**src/rtl/sandbox_host_link.sv**
```systemverilog
// Host-side link for the sandbox process. Host bytes are packed into words and handed over
// with a dataReceived/clearDR handshake. Result words go back to the host as a byte stream.
module sandbox_host_link #(
    parameter int unsigned WORD_BYTES = 6,
    parameter bit          MSB_FIRST  = 1'b1,
    parameter int unsigned RX_TIMEOUT = 0
) (
    input  logic                    masterClock,
    input  logic                    reset,
    input  logic                    rxByteValid,
    input  logic [7:0]              rxByte,
    output logic                    dataReceived,
    output logic [8*WORD_BYTES-1:0] inputData,
    input  logic                    clearDR,
    input  logic                    transmitData,
    input  logic [8*WORD_BYTES-1:0] outputData,
    output logic                    txByteValid,
    output logic [7:0]              txByte,
    input  logic                    txByteReady,
    output logic                    overrun
);

    localparam int unsigned W  = 8 * WORD_BYTES;
    localparam int unsigned CW = $clog2(WORD_BYTES + 1);
    localparam int unsigned TW = (RX_TIMEOUT > 1) ? $clog2(RX_TIMEOUT + 1) : 1;
    localparam logic [CW-1:0] LAST_IDX = CW'(WORD_BYTES - 1);
    localparam logic [TW-1:0] TMO_LAST = TW'((RX_TIMEOUT == 0) ? 0 : RX_TIMEOUT - 1);

    typedef enum logic [1:0] {R_COLLECT, R_PENDING, R_RELEASE} rx_state_t;
    typedef enum logic [1:0] {T_IDLE, T_SEND, T_WAITLOW} tx_state_t;

    rx_state_t      rx_state_q;
    logic [CW-1:0]  rx_cnt_q;
    logic [TW-1:0]  rx_timer_q;
    logic [W-1:0]   rx_sh_q, rx_sh_d;
    logic [W-1:0]   in_data_q;
    logic           dr_q;
    logic           ovr_q;

    tx_state_t      tx_state_q;
    logic [CW-1:0]  tx_idx_q;
    logic [W-1:0]   tx_sh_q, tx_sh_d;
    logic           tx_valid_q;

    // The next byte always enters on the side that ends up last on the wire.
    always_comb begin
        rx_sh_d = '0;
        tx_sh_d = '0;
        if (MSB_FIRST) begin
            rx_sh_d = {rx_sh_q[W-9:0], rxByte};
            tx_sh_d = {tx_sh_q[W-9:0], 8'h00};
        end else begin
            rx_sh_d = {rxByte, rx_sh_q[W-1:8]};
            tx_sh_d = {8'h00, tx_sh_q[W-1:8]};
        end
    end

    always_ff @(posedge masterClock) begin
        if (reset) begin
            rx_state_q <= R_COLLECT;
            rx_cnt_q   <= '0;
            rx_timer_q <= '0;
            rx_sh_q    <= '0;
            in_data_q  <= '0;
            dr_q       <= 1'b0;
            ovr_q      <= 1'b0;
        end else begin
            case (rx_state_q)
                R_COLLECT: begin
                    if (rxByteValid) begin
                        rx_timer_q <= '0;
                        if (rx_cnt_q == LAST_IDX) begin
                            in_data_q  <= rx_sh_d;
                            dr_q       <= 1'b1;
                            rx_cnt_q   <= '0;
                            rx_sh_q    <= '0;
                            rx_state_q <= R_PENDING;
                        end else begin
                            rx_sh_q  <= rx_sh_d;
                            rx_cnt_q <= rx_cnt_q + 1'b1;
                        end
                    end else if ((RX_TIMEOUT != 0) && (rx_cnt_q != '0)) begin
                        // A stalled partial word is silently dropped after RX_TIMEOUT idle cycles.
                        if (rx_timer_q == TMO_LAST) begin
                            rx_cnt_q   <= '0;
                            rx_timer_q <= '0;
                            rx_sh_q    <= '0;
                        end else begin
                            rx_timer_q <= rx_timer_q + 1'b1;
                        end
                    end
                end
                R_PENDING: begin
                    if (rxByteValid) ovr_q <= 1'b1;
                    if (clearDR) begin
                        dr_q       <= 1'b0;
                        rx_state_q <= R_RELEASE;
                    end
                end
                R_RELEASE: begin
                    if (rxByteValid) ovr_q <= 1'b1;
                    if (!clearDR) rx_state_q <= R_COLLECT;
                end
                default: rx_state_q <= R_COLLECT;
            endcase
        end
    end

    always_ff @(posedge masterClock) begin
        if (reset) begin
            tx_state_q <= T_IDLE;
            tx_idx_q   <= '0;
            tx_sh_q    <= '0;
            tx_valid_q <= 1'b0;
        end else begin
            case (tx_state_q)
                T_IDLE: begin
                    if (transmitData) begin
                        tx_sh_q    <= outputData;
                        tx_idx_q   <= '0;
                        tx_valid_q <= 1'b1;
                        tx_state_q <= T_SEND;
                    end
                end
                T_SEND: begin
                    if (tx_valid_q && txByteReady) begin
                        tx_sh_q <= tx_sh_d;
                        if (tx_idx_q == LAST_IDX) begin
                            tx_valid_q <= 1'b0;
                            tx_state_q <= T_WAITLOW;
                        end else begin
                            tx_idx_q <= tx_idx_q + 1'b1;
                        end
                    end
                end
                T_WAITLOW: begin
                    if (!transmitData) tx_state_q <= T_IDLE;
                end
                default: tx_state_q <= T_IDLE;
            endcase
        end
    end

    assign dataReceived = dr_q;
    assign inputData    = in_data_q;
    assign overrun      = ovr_q;
    assign txByteValid  = tx_valid_q;
    assign txByte       = MSB_FIRST ? tx_sh_q[W-1 -: 8] : tx_sh_q[7:0];

endmodule

```
**config.mk**
```make
export PLATFORM = asap7
export DESIGN_NAME = sandbox_host_link
export DESIGN_NICKNAME = d
export VERILOG_FILES = /design/src/rtl/sandbox_host_link.sv
export SDC_FILE = /design/constraint.sdc
export NUM_CORES = 1
export LEC_CHECK = 0
export BUFFER_PORTS_ARGS = -buffer_cell BUFx3_ASAP7_75t_R
export CORE_UTILIZATION = 50
export CORNER = TC
export CTS_CLUSTER_DIAMETER = 25
export DETAILED_ROUTE_END_ITERATION = 7
export PLACE_DENSITY = 0.76
export SYNTH_ARGS = -nofsm -noshare
export SYNTH_HDL_FRONTEND = slang
export SYNTH_SLANG_ARGS = --single-unit
export TNS_END_PERCENT = 5
```
**constraint.sdc**
```tcl
# times in ps, capacitances in fF
create_clock -name masterClock -period 340 [get_ports masterClock]
set_clock_uncertainty 20 [all_clocks]
set_input_delay 68 -clock masterClock [delete_from_list [all_inputs] [get_ports masterClock]]
set_output_delay 68 -clock masterClock [all_outputs]
set_load 5 [all_outputs]
```
# Yosys cells after proc, flatten, opt, wreduce, memory -nomap -nowiden

Cells that the tools add are included.

$add $sub $neg: 2
Equal/unequal tests: 15
Mux-type cells: 27
Reduce and logical (&&, ||, !) cells: 15

Operator list:

| operator                                                               | number |
|---|---|
| 48-bit 2-to-1 mux                                                      | 2 |
| 48-bit one-hot mux with 2 select lines                                 | 1 |
| 40-bit 2-to-1 mux                                                      | 1 |
| 4-bit AND reduction                                                    | 5 |
| 2-bit inequality test (second input constant)                          | 9 |
| 2-bit 2-to-1 mux                                                       | 8 |
| 3-bit 2-to-1 mux                                                       | 4 |
| 2-bit one-hot mux with 3 select lines                                  | 2 |
| 3-bit by 1-bit adder with 3-bit output (second input constant)         | 2 |
| 3-bit equality test (second input constant)                            | 2 |
| 1-bit 2-to-1 mux                                                       | 6 |
| 3-bit one-hot mux with 2 select lines                                  | 1 |
| 3-bit AND reduction                                                    | 2 |
| 2-bit by 1-bit equality test with 1-bit output (second input constant) | 2 |
| 2-bit equality test (second input constant)                            | 2 |
| 2-bit zero test                                                        | 2 |
| 1-bit one-hot mux with 2 select lines                                  | 2 |
| 2-bit AND reduction                                                    | 2 |
| 2-bit nonzero test                                                     | 2 |
| 2-bit OR reduction                                                     | 1 |
| 1-bit logical AND                                                      | 1 |

Register bits after elaboration: 149
Output and inout bits: 59
Word-level logic and storage cells: 69

# Longest topological paths before layout

Gate-level depths: netlist of the first run.

Depth after elaboration: 4
Gate-level depth with buffers: 8
Gate-level depth less buffers: 4

# Least setup slack after synthesis of the first run

OpenSTA, ideal clock, no wires.

Path type: register -> register
From: register rx_state_q[0]
To: register in_data_q[0] (netlist: inputData[0])
Arrival time: 233.4 ps
Data required time: 299.8 ps
Slack: 66.4 ps
Stages on the path, launching flop included: 9
Path buffers: 5
Clock period less this slack: 273.6 ps
Cells stage by stage: DFFHQNx1 > BUFx3 > AND3x1 > BUFx3 > AND3x1 > BUFx6f > BUFx12f > BUFx6f > OA211x2

Cells in the longest elaborated chain, start to end: 2

RTL lines:

| what                          | RTL line | RTL |
|---|---|---|
| start: declaration            | 32       | `rx_state_t rx_state_q;` |
| start signal: assignment      | 60       | `rx_state_q <= R_COLLECT;` |
| start signal: assignment      | 77       | `rx_state_q <= R_PENDING;` |
| start signal: assignment      | 97       | `rx_state_q <= R_RELEASE;` |
| 2-bit zero test               | 68       | `case (rx_state_q)` |
| 3-bit AND reduction (no line) | --       |  |
| end signal: assignment        | 73       | `in_data_q <= rx_sh_d;` |
| end: declaration              | 36       | `logic [W-1:0] in_data_q;` |

No other way between the ends.
A chain may end at the register's enable or synchronous reset.

# Worst setup path after layout of the first run

From: register rx_state_q[0]
To: register in_data_q[32] (netlist: inputData[32])

The elaborated chain is that of the path after synthesis.

==> impl_metrics.json, run 1 <==
{
  "gp_congestion": 0.5157,
  "netlist_area_sq_um": 97.25,
  "io_buffers": 120,
  "setup_viol": 0,
  "power_frac_clock": 0.432,
  "die_h_microns": 15.95,
  "end_kind": "register",
  "start_util": 0.5089,
  "nNetsFinal": 912,
  "path_clk_slew_ps": 15,
  "diodes": 0,
  "clock_latency_ps": 84,
  "routed_via_density": 6.742,
  "grt_overflow_total": 0,
  "ys_seq_elements": 149,
  "clockBufferDepth": 2,
  "yosys_warnings": 1,
  "numCtsBuffers": 17,
  "m4_length_microns": 145,
  "seq_area_frac_synth": 0.4468,
  "start_kind": "register",
  "post_cts_resized": 0,
  "maxSlewViolCount": 0,
  "syn_avg_cell_area_sq_um": 0.1285,
  "cts_tree": "built",
  "crit_fanout": 96,
  "layout.cells.non_filler": 965,
  "yosysTopAreaCellShare": 0.4468,
  "power_frac_comb": 0.116,
  "min_period_ps": 325.2,
  "wl_m2_microns": 700,
  "cts-root-buf": "BUFx4",
  "ant_nets": 0,
  "ys_types": 27,
  "min_period_over_period": 0.9565,
  "ir_worst_vdd_mv": 3.629,
  "cap_violations": 0,
  "fp-row-count": 51,
  "drive_above_1_share": 0.3801,
  "powerDensity_nw_per_um2": 10870,
  "hold_path_class": "input port to register",
  "rsz0062_at_grt": "false",
  "postCtsSetupBuffers": 0,
  "tightest_slew_ps": 164.6,
  "power.leakage_nw": 112.5,
  "setup_tns_ps": 0,
  "wl_per_cell_microns": 1.750,
  "wl_m3_microns": 766,
  "io_pins": 121,
  "place_inst": 918,
  "grt_pass1_vias": 6192,
  "synthCells": 757,
  "fp.dieW_microns": 15.95,
  "cts.sinks": 149,
  "preCtsSetupSlack_ps": 53.17,
  "finalHoldViolCount": 0,
  "area_growth_pct": 16.72,
  "r2r_setup_slack_ps": 15,
  "path_class": "register to register",
  "grt_use_total": 0.08457,
  "placed_area_sq_um": 106.4,
  "dpl.hpwl_mm": 1.122,
  "drtIter0Drc": 222,
  "p_int_mw": 0.9448,
  "vias": 6506,
  "stdcell_area_sq_um": 113.5,
  "max_freq_mhz": 3075,
  "grt_max_degree": 97,
  "setup_ws_ps": 14.80,
  "grt_pass1_wl_mm": 2.796,
  "fill_cells": 993,
  "p_seq_frac": 0.452,
  "p_switching_mw": 0.2891,
  "status": "completed",
  "drt-total-wl_mm": 1.689,
  "dr.pass1.iters": 3,
  "synthTopCellsByArea": "DFFHQNx1 45%, OA211x2 11%, AO21x1 8.2%, OAI22x1 6.3%, NAND2x1 5.3%",
  "htree_levels": 4,
  "die-area_sq_um": 254.3,
  "yosysTopAreaCell": "DFFHQNx1",
  "drc": 0,
  "syn_nets": 819,
  "max-slew-margin-rel": 0.4857,
  "worstPathArrival_ps": 373,
  "core_sq_um": 191.1,
  "switching_share": 0.2343,
  "required_ps": 388
}
state kept, by name (all words and copies together) (netlist names):
name,count
tx_sh_q,48
rx_state_q,2
rx_sh_q,40
txByteValid,1
rx_cnt_q,3
overrun,1
tx_idx_q,3
tx_state_q,2
inputData,48
dataReceived,1
Yosys cell counts, drive strengths merged:
library cell	number
NAND2	59
XNOR2	1
AND3	52
AND2	42
NOR2	8
NAND3	1
OAI21	1
INV	117
OA21	5
OA211	91
BUF	77
OAI22	42
OR4	3
AND4	3
XOR2	1
AO21	91
OR2	2
AO32	1
OR3	1
AOI21	8
AOI211	1
AO22	1
DFFHQN	149
layout by cell type, fill, tap and decap left out, types with 3 or more instances in the layout:
cell type / count
OAI22x1: 42
BUFx10: 19
NOR2x1: 8
INVx3: 3
OA211x2: 91
OA21x2: 5
BUFx6f: 8
AND3x1: 52
BUFx3: 127
OR4x1: 3
AO21x1: 90
INVx1: 116
AND2x2: 42
DFFHQNx1: 148
AND4x1: 3
BUFx24: 3
NAND2x1: 59
AOI21x1: 8
BUFx2: 18
final cells by class:
| type | count | area (sq um) | share of cell area |
|---|---|---|---|
| Tap cell | 102 | 2.974 | 0.02620 |
| Inverter | 117 | 5.147 | 0.04534 |
| Multi-Input combinational cell | 414 | 42.14 | 0.3712 |
| Sequential cell | 149 | 43.46 | 0.3829 |
| Timing Repair Buffer | 151 | 13.81 | 0.1216 |
| Clock buffer | 26 | 5.190 | 0.04573 |
| Clock inverter | 6 | 0.7873 | 0.006936 |
layer usage:
metal | track usage | part of all wire
M2 | 0.1967 | 0.41
M3 | 0.1539 | 0.45
M4 | 0.03408 | 0.086
M5 | 0.03195 | 0.045
M6 | 0 | 0
M7 | 0 | 0
critical path, cell delays in order (launching register included):
cell and delay, ps:
DFFHQNx1 76, AND3x1 39, AND3x1 35, BUFx24 37, OA211x2 52
cell families (layout without fill, tap and decap cells):
kind of cell / after synthesis / in the layout / synth area share
DFF: 149 / 149 / 0.4468
xor gates and xnor gates: 2 / 2 / 0.003298
AOI/OAI and AO/OA: 241 / 241 / 0.2744
and+or+nand+nor: 171 / 171 / 0.1555
buffers and inverters: 194 / 300 / 0.1201
stage by stage:
| step | utilization | power (mW) | hold WS, ps |
|---|---|---|---|
| 6_report | 0.5940 | 1.234 | 3.869 |
| 3_3_place_gp | 0.5570 | 0.7142 | 46.04 |
| 3_5_place_dp | 0.5570 | 0.7151 | 46.32 |
| 4_1_cts | 0.5932 | 1.241 | 0.2306 |
| 2_1_floorplan | - | 0.6877 | 44.70 |
| 5_1_grt | 0.5940 | 1.262 | 0.06271 |
power groups by stage:
stage / registers [mW] / clock network, mW / logic [mW]
global placement: 0.574 / 0 / 0.140
detailed placement: 0.574 / 0 / 0.141
finish: 0.558 / 0.533 / 0.143
global route: 0.558 / 0.553 / 0.151
floorplan: 0.573 / 0 / 0.115
CTS: 0.558 / 0.539 / 0.144
path summary, 6_finish.rpt:
check	from	to	cells past startpoint
worst min-delay path	outputData[4]	tx_sh_q[4]	4
worst min register to register	tx_sh_q[2]	tx_sh_q[2]	2
worst max-delay path	rx_state_q[0]	inputData[32]	4
worst max register to register	rx_state_q[0]	inputData[32]	4
what timing repair did:
action / CTS / global route
endpoints found under the hold margin: 12 / 2
setup endpoints to repair: 0 / 0
hold buffers: 13 / 2
Power figures use the tool's default switching activity.
==> run 2: changes to the inputs <==
--- a/config.mk
+++ b/config.mk
@@ -6,11 +6,11 @@
 export NUM_CORES = 1
 export LEC_CHECK = 0
 export BUFFER_PORTS_ARGS = -buffer_cell BUFx3_ASAP7_75t_R
-export CORE_UTILIZATION = 50
+export CORE_UTILIZATION = 53
 export CORNER = TC
 export CTS_CLUSTER_DIAMETER = 25
 export DETAILED_ROUTE_END_ITERATION = 7
-export PLACE_DENSITY = 0.76
+export PLACE_DENSITY = 0.8
 export SYNTH_ARGS = -nofsm -noshare
 export SYNTH_HDL_FRONTEND = slang
 export SYNTH_SLANG_ARGS = --single-unit
==> constraint.sdc (replaced) <==
# times in ps, capacitances in fF
create_clock -name masterClock -period 410 [get_ports masterClock]
set_clock_uncertainty 20 [all_clocks]
set_input_delay 82 -clock masterClock [delete_from_list [all_inputs] [get_ports masterClock]]
set_output_delay 82 -clock masterClock [all_outputs]
set_load 5 [all_outputs]
==> run 2 against run 1 <==
  * Critical path depth grew 1
  * Non-clock buffer count decreased by 10
  * Power is 19% lower
  * Die area decreased by 5.0%
  * Register-to-register slack better by 79 ps
  * Combinational power is 19% lower
  * Sequential power fell by 17%
  * First-iteration DRC count is 5.4% higher
  * Setup slack better by 79 ps
  * Largest power group unchanged
==> impl_metrics.json, run 2 (same netlist as run 1, synthesis figures left out) <==
{
  "status": "completed",
  "die_h_microns": 15.55,
  "cts.sinks": 149,
  "crit_fanout": 96,
  "start_util": 0.5445,
  "postCtsSetupBuffers": 0,
  "cap_violations": 0,
  "grt_pass1_wl_mm": 2.803,
  "area_growth_pct": 14.86,
  "cts-root-buf": "BUFx4",
  "hold_buffers": 9,
  "min_period_ps": 316.0,
  "mostFrequentLayoutCells": "148 x DFFHQNx1, 126 x BUFx3, 116 x INVx1",
  "max_freq_mhz": 3165,
  "dpl.hpwl_mm": 1.163,
  "gp_congestion": 0.5266,
  "setup_tns_ps": 0,
  "path_clk_slew_ps": 15,
  "min_period_over_period": 0.7707,
  "grt_pass1_vias": 6249,
  "maxSlewViolCount": 0,
  "ir_worst_vdd_mv": 2.795,
  "p_seq_frac": 0.462,
  "setup_viol": 0,
  "drt-total-wl_mm": 1.686,
  "powerDensity_nw_per_um2": 8969,
  "p_int_mw": 0.7725,
  "worstPathArrival_ps": 371,
  "grt_max_degree": 97,
  "cts_tree": "built",
  "clockBufferDepth": 2,
  "required_ps": 465,
  "stdcell_area_sq_um": 111.7,
  "grt_use_total": 0.08651,
  "post_cts_resized": 0,
  "io_pins": 121,
  "power.leakage_nw": 110.2,
  "wl_per_cell_microns": 1.778,
  "fp-row-count": 49,
  "power_frac_comb": 0.116,
  "max-slew-margin-rel": 0.5334,
  "fp.dieW_microns": 15.55,
  "grt_overflow_total": 0,
  "clock_latency_ps": 84,
  "drtIter0Drc": 234,
  "placed_area_sq_um": 105.6,
  "nNetsFinal": 902,
  "end_kind": "register",
  "numCtsBuffers": 17,
  "fill_cells": 923,
  "path_class": "register to register",
  "htree_levels": 4,
  "tightest_slew_ps": 149.3,
  "ant_nets": 0,
  "io_buffers": 120,
  "hold_path_class": "input port to register",
  "core_sq_um": 178.6,
  "diodes": 0,
  "dr.pass1.iters": 3,
  "die-area_sq_um": 241.6,
  "finalHoldViolCount": 0,
  "drive_above_1_share": 0.3706,
  "power_frac_clock": 0.421,
  "p_switching_mw": 0.2291,
  "switching_share": 0.2287,
  "mostFrequentLayoutCell": "DFFHQNx1",
  "rsz0062_at_grt": "false",
  "routed_via_density": 6.852,
  "drc": 0,
  "start_kind": "register",
  "vias": 6496
}
-- run 2: final cells by class --
cell class | instances | area, sq um | area share
clock buffer | 25 | 5.074 | 0.04543
clock inverter | 4 | 0.3499 | 0.003133
inverter | 117 | 5.147 | 0.04608
multi-input combinational | 414 | 42.14 | 0.3772
sequential | 149 | 43.46 | 0.3891
tap | 98 | 2.858 | 0.02558
timing repair buffer | 141 | 12.67 | 0.1134
-- run 2: worst max-delay path, stage by stage, from the launching register on --
cell and delay (ps):
DFFHQNx1 75, AND3x1 40, AND3x1 30, BUFx10 41, NAND2x1 22, OA211x2 42
-- run 2: path summary, 6_finish.rpt --
path | from | end | slack (ps) | depth (start not counted)
min | transmitData | tx_state_q[0] | 6 | 3
max | rx_state_q[0] | inputData[30] | 94 | 5
max reg2reg | rx_state_q[0] | inputData[30] | 94 | 5
min reg2reg | tx_sh_q[2] | tx_sh_q[2] | 46 | 2
-- run 2: stage by stage --
step	setup slack [ps]	utilization	total power [mW]	hold WS (ps)	instances
finish	94.03	0.6254	1.002	6.301	948
global placement	95.06	0.5913	0.5893	46.15	910
detailed placement	91.28	0.5913	0.5913	47.03	910
global route	86.31	0.6254	1.025	1.059	948
floorplan	127.4	-	0.5703	44.70	757
CTS	106.7	0.6254	1.005	3.763	948
-- run 2: metal layers --
layer / wire length (microns) / vias up / GRT usage
M7: 0 / - / 0
M6: 0 / 0 / 0
M5: 69 / 0 / 0.03325
M4: 146 / 81 / 0.03314
M3: 813 / 316 / 0.1691
M2: 657 / 3404 / 0.1882
M1: - / 2695 / -
-- run 2: power by group through the flow --
stage                     logic [mW]  registers [mW]  clock network, mW
after floorplan               0.0955           0.475                  0
after global placement         0.113           0.476                  0
after detailed placement       0.115           0.477                  0
after CTS                      0.117           0.463              0.425
after global routing           0.122           0.463              0.439
final                          0.116           0.463              0.422
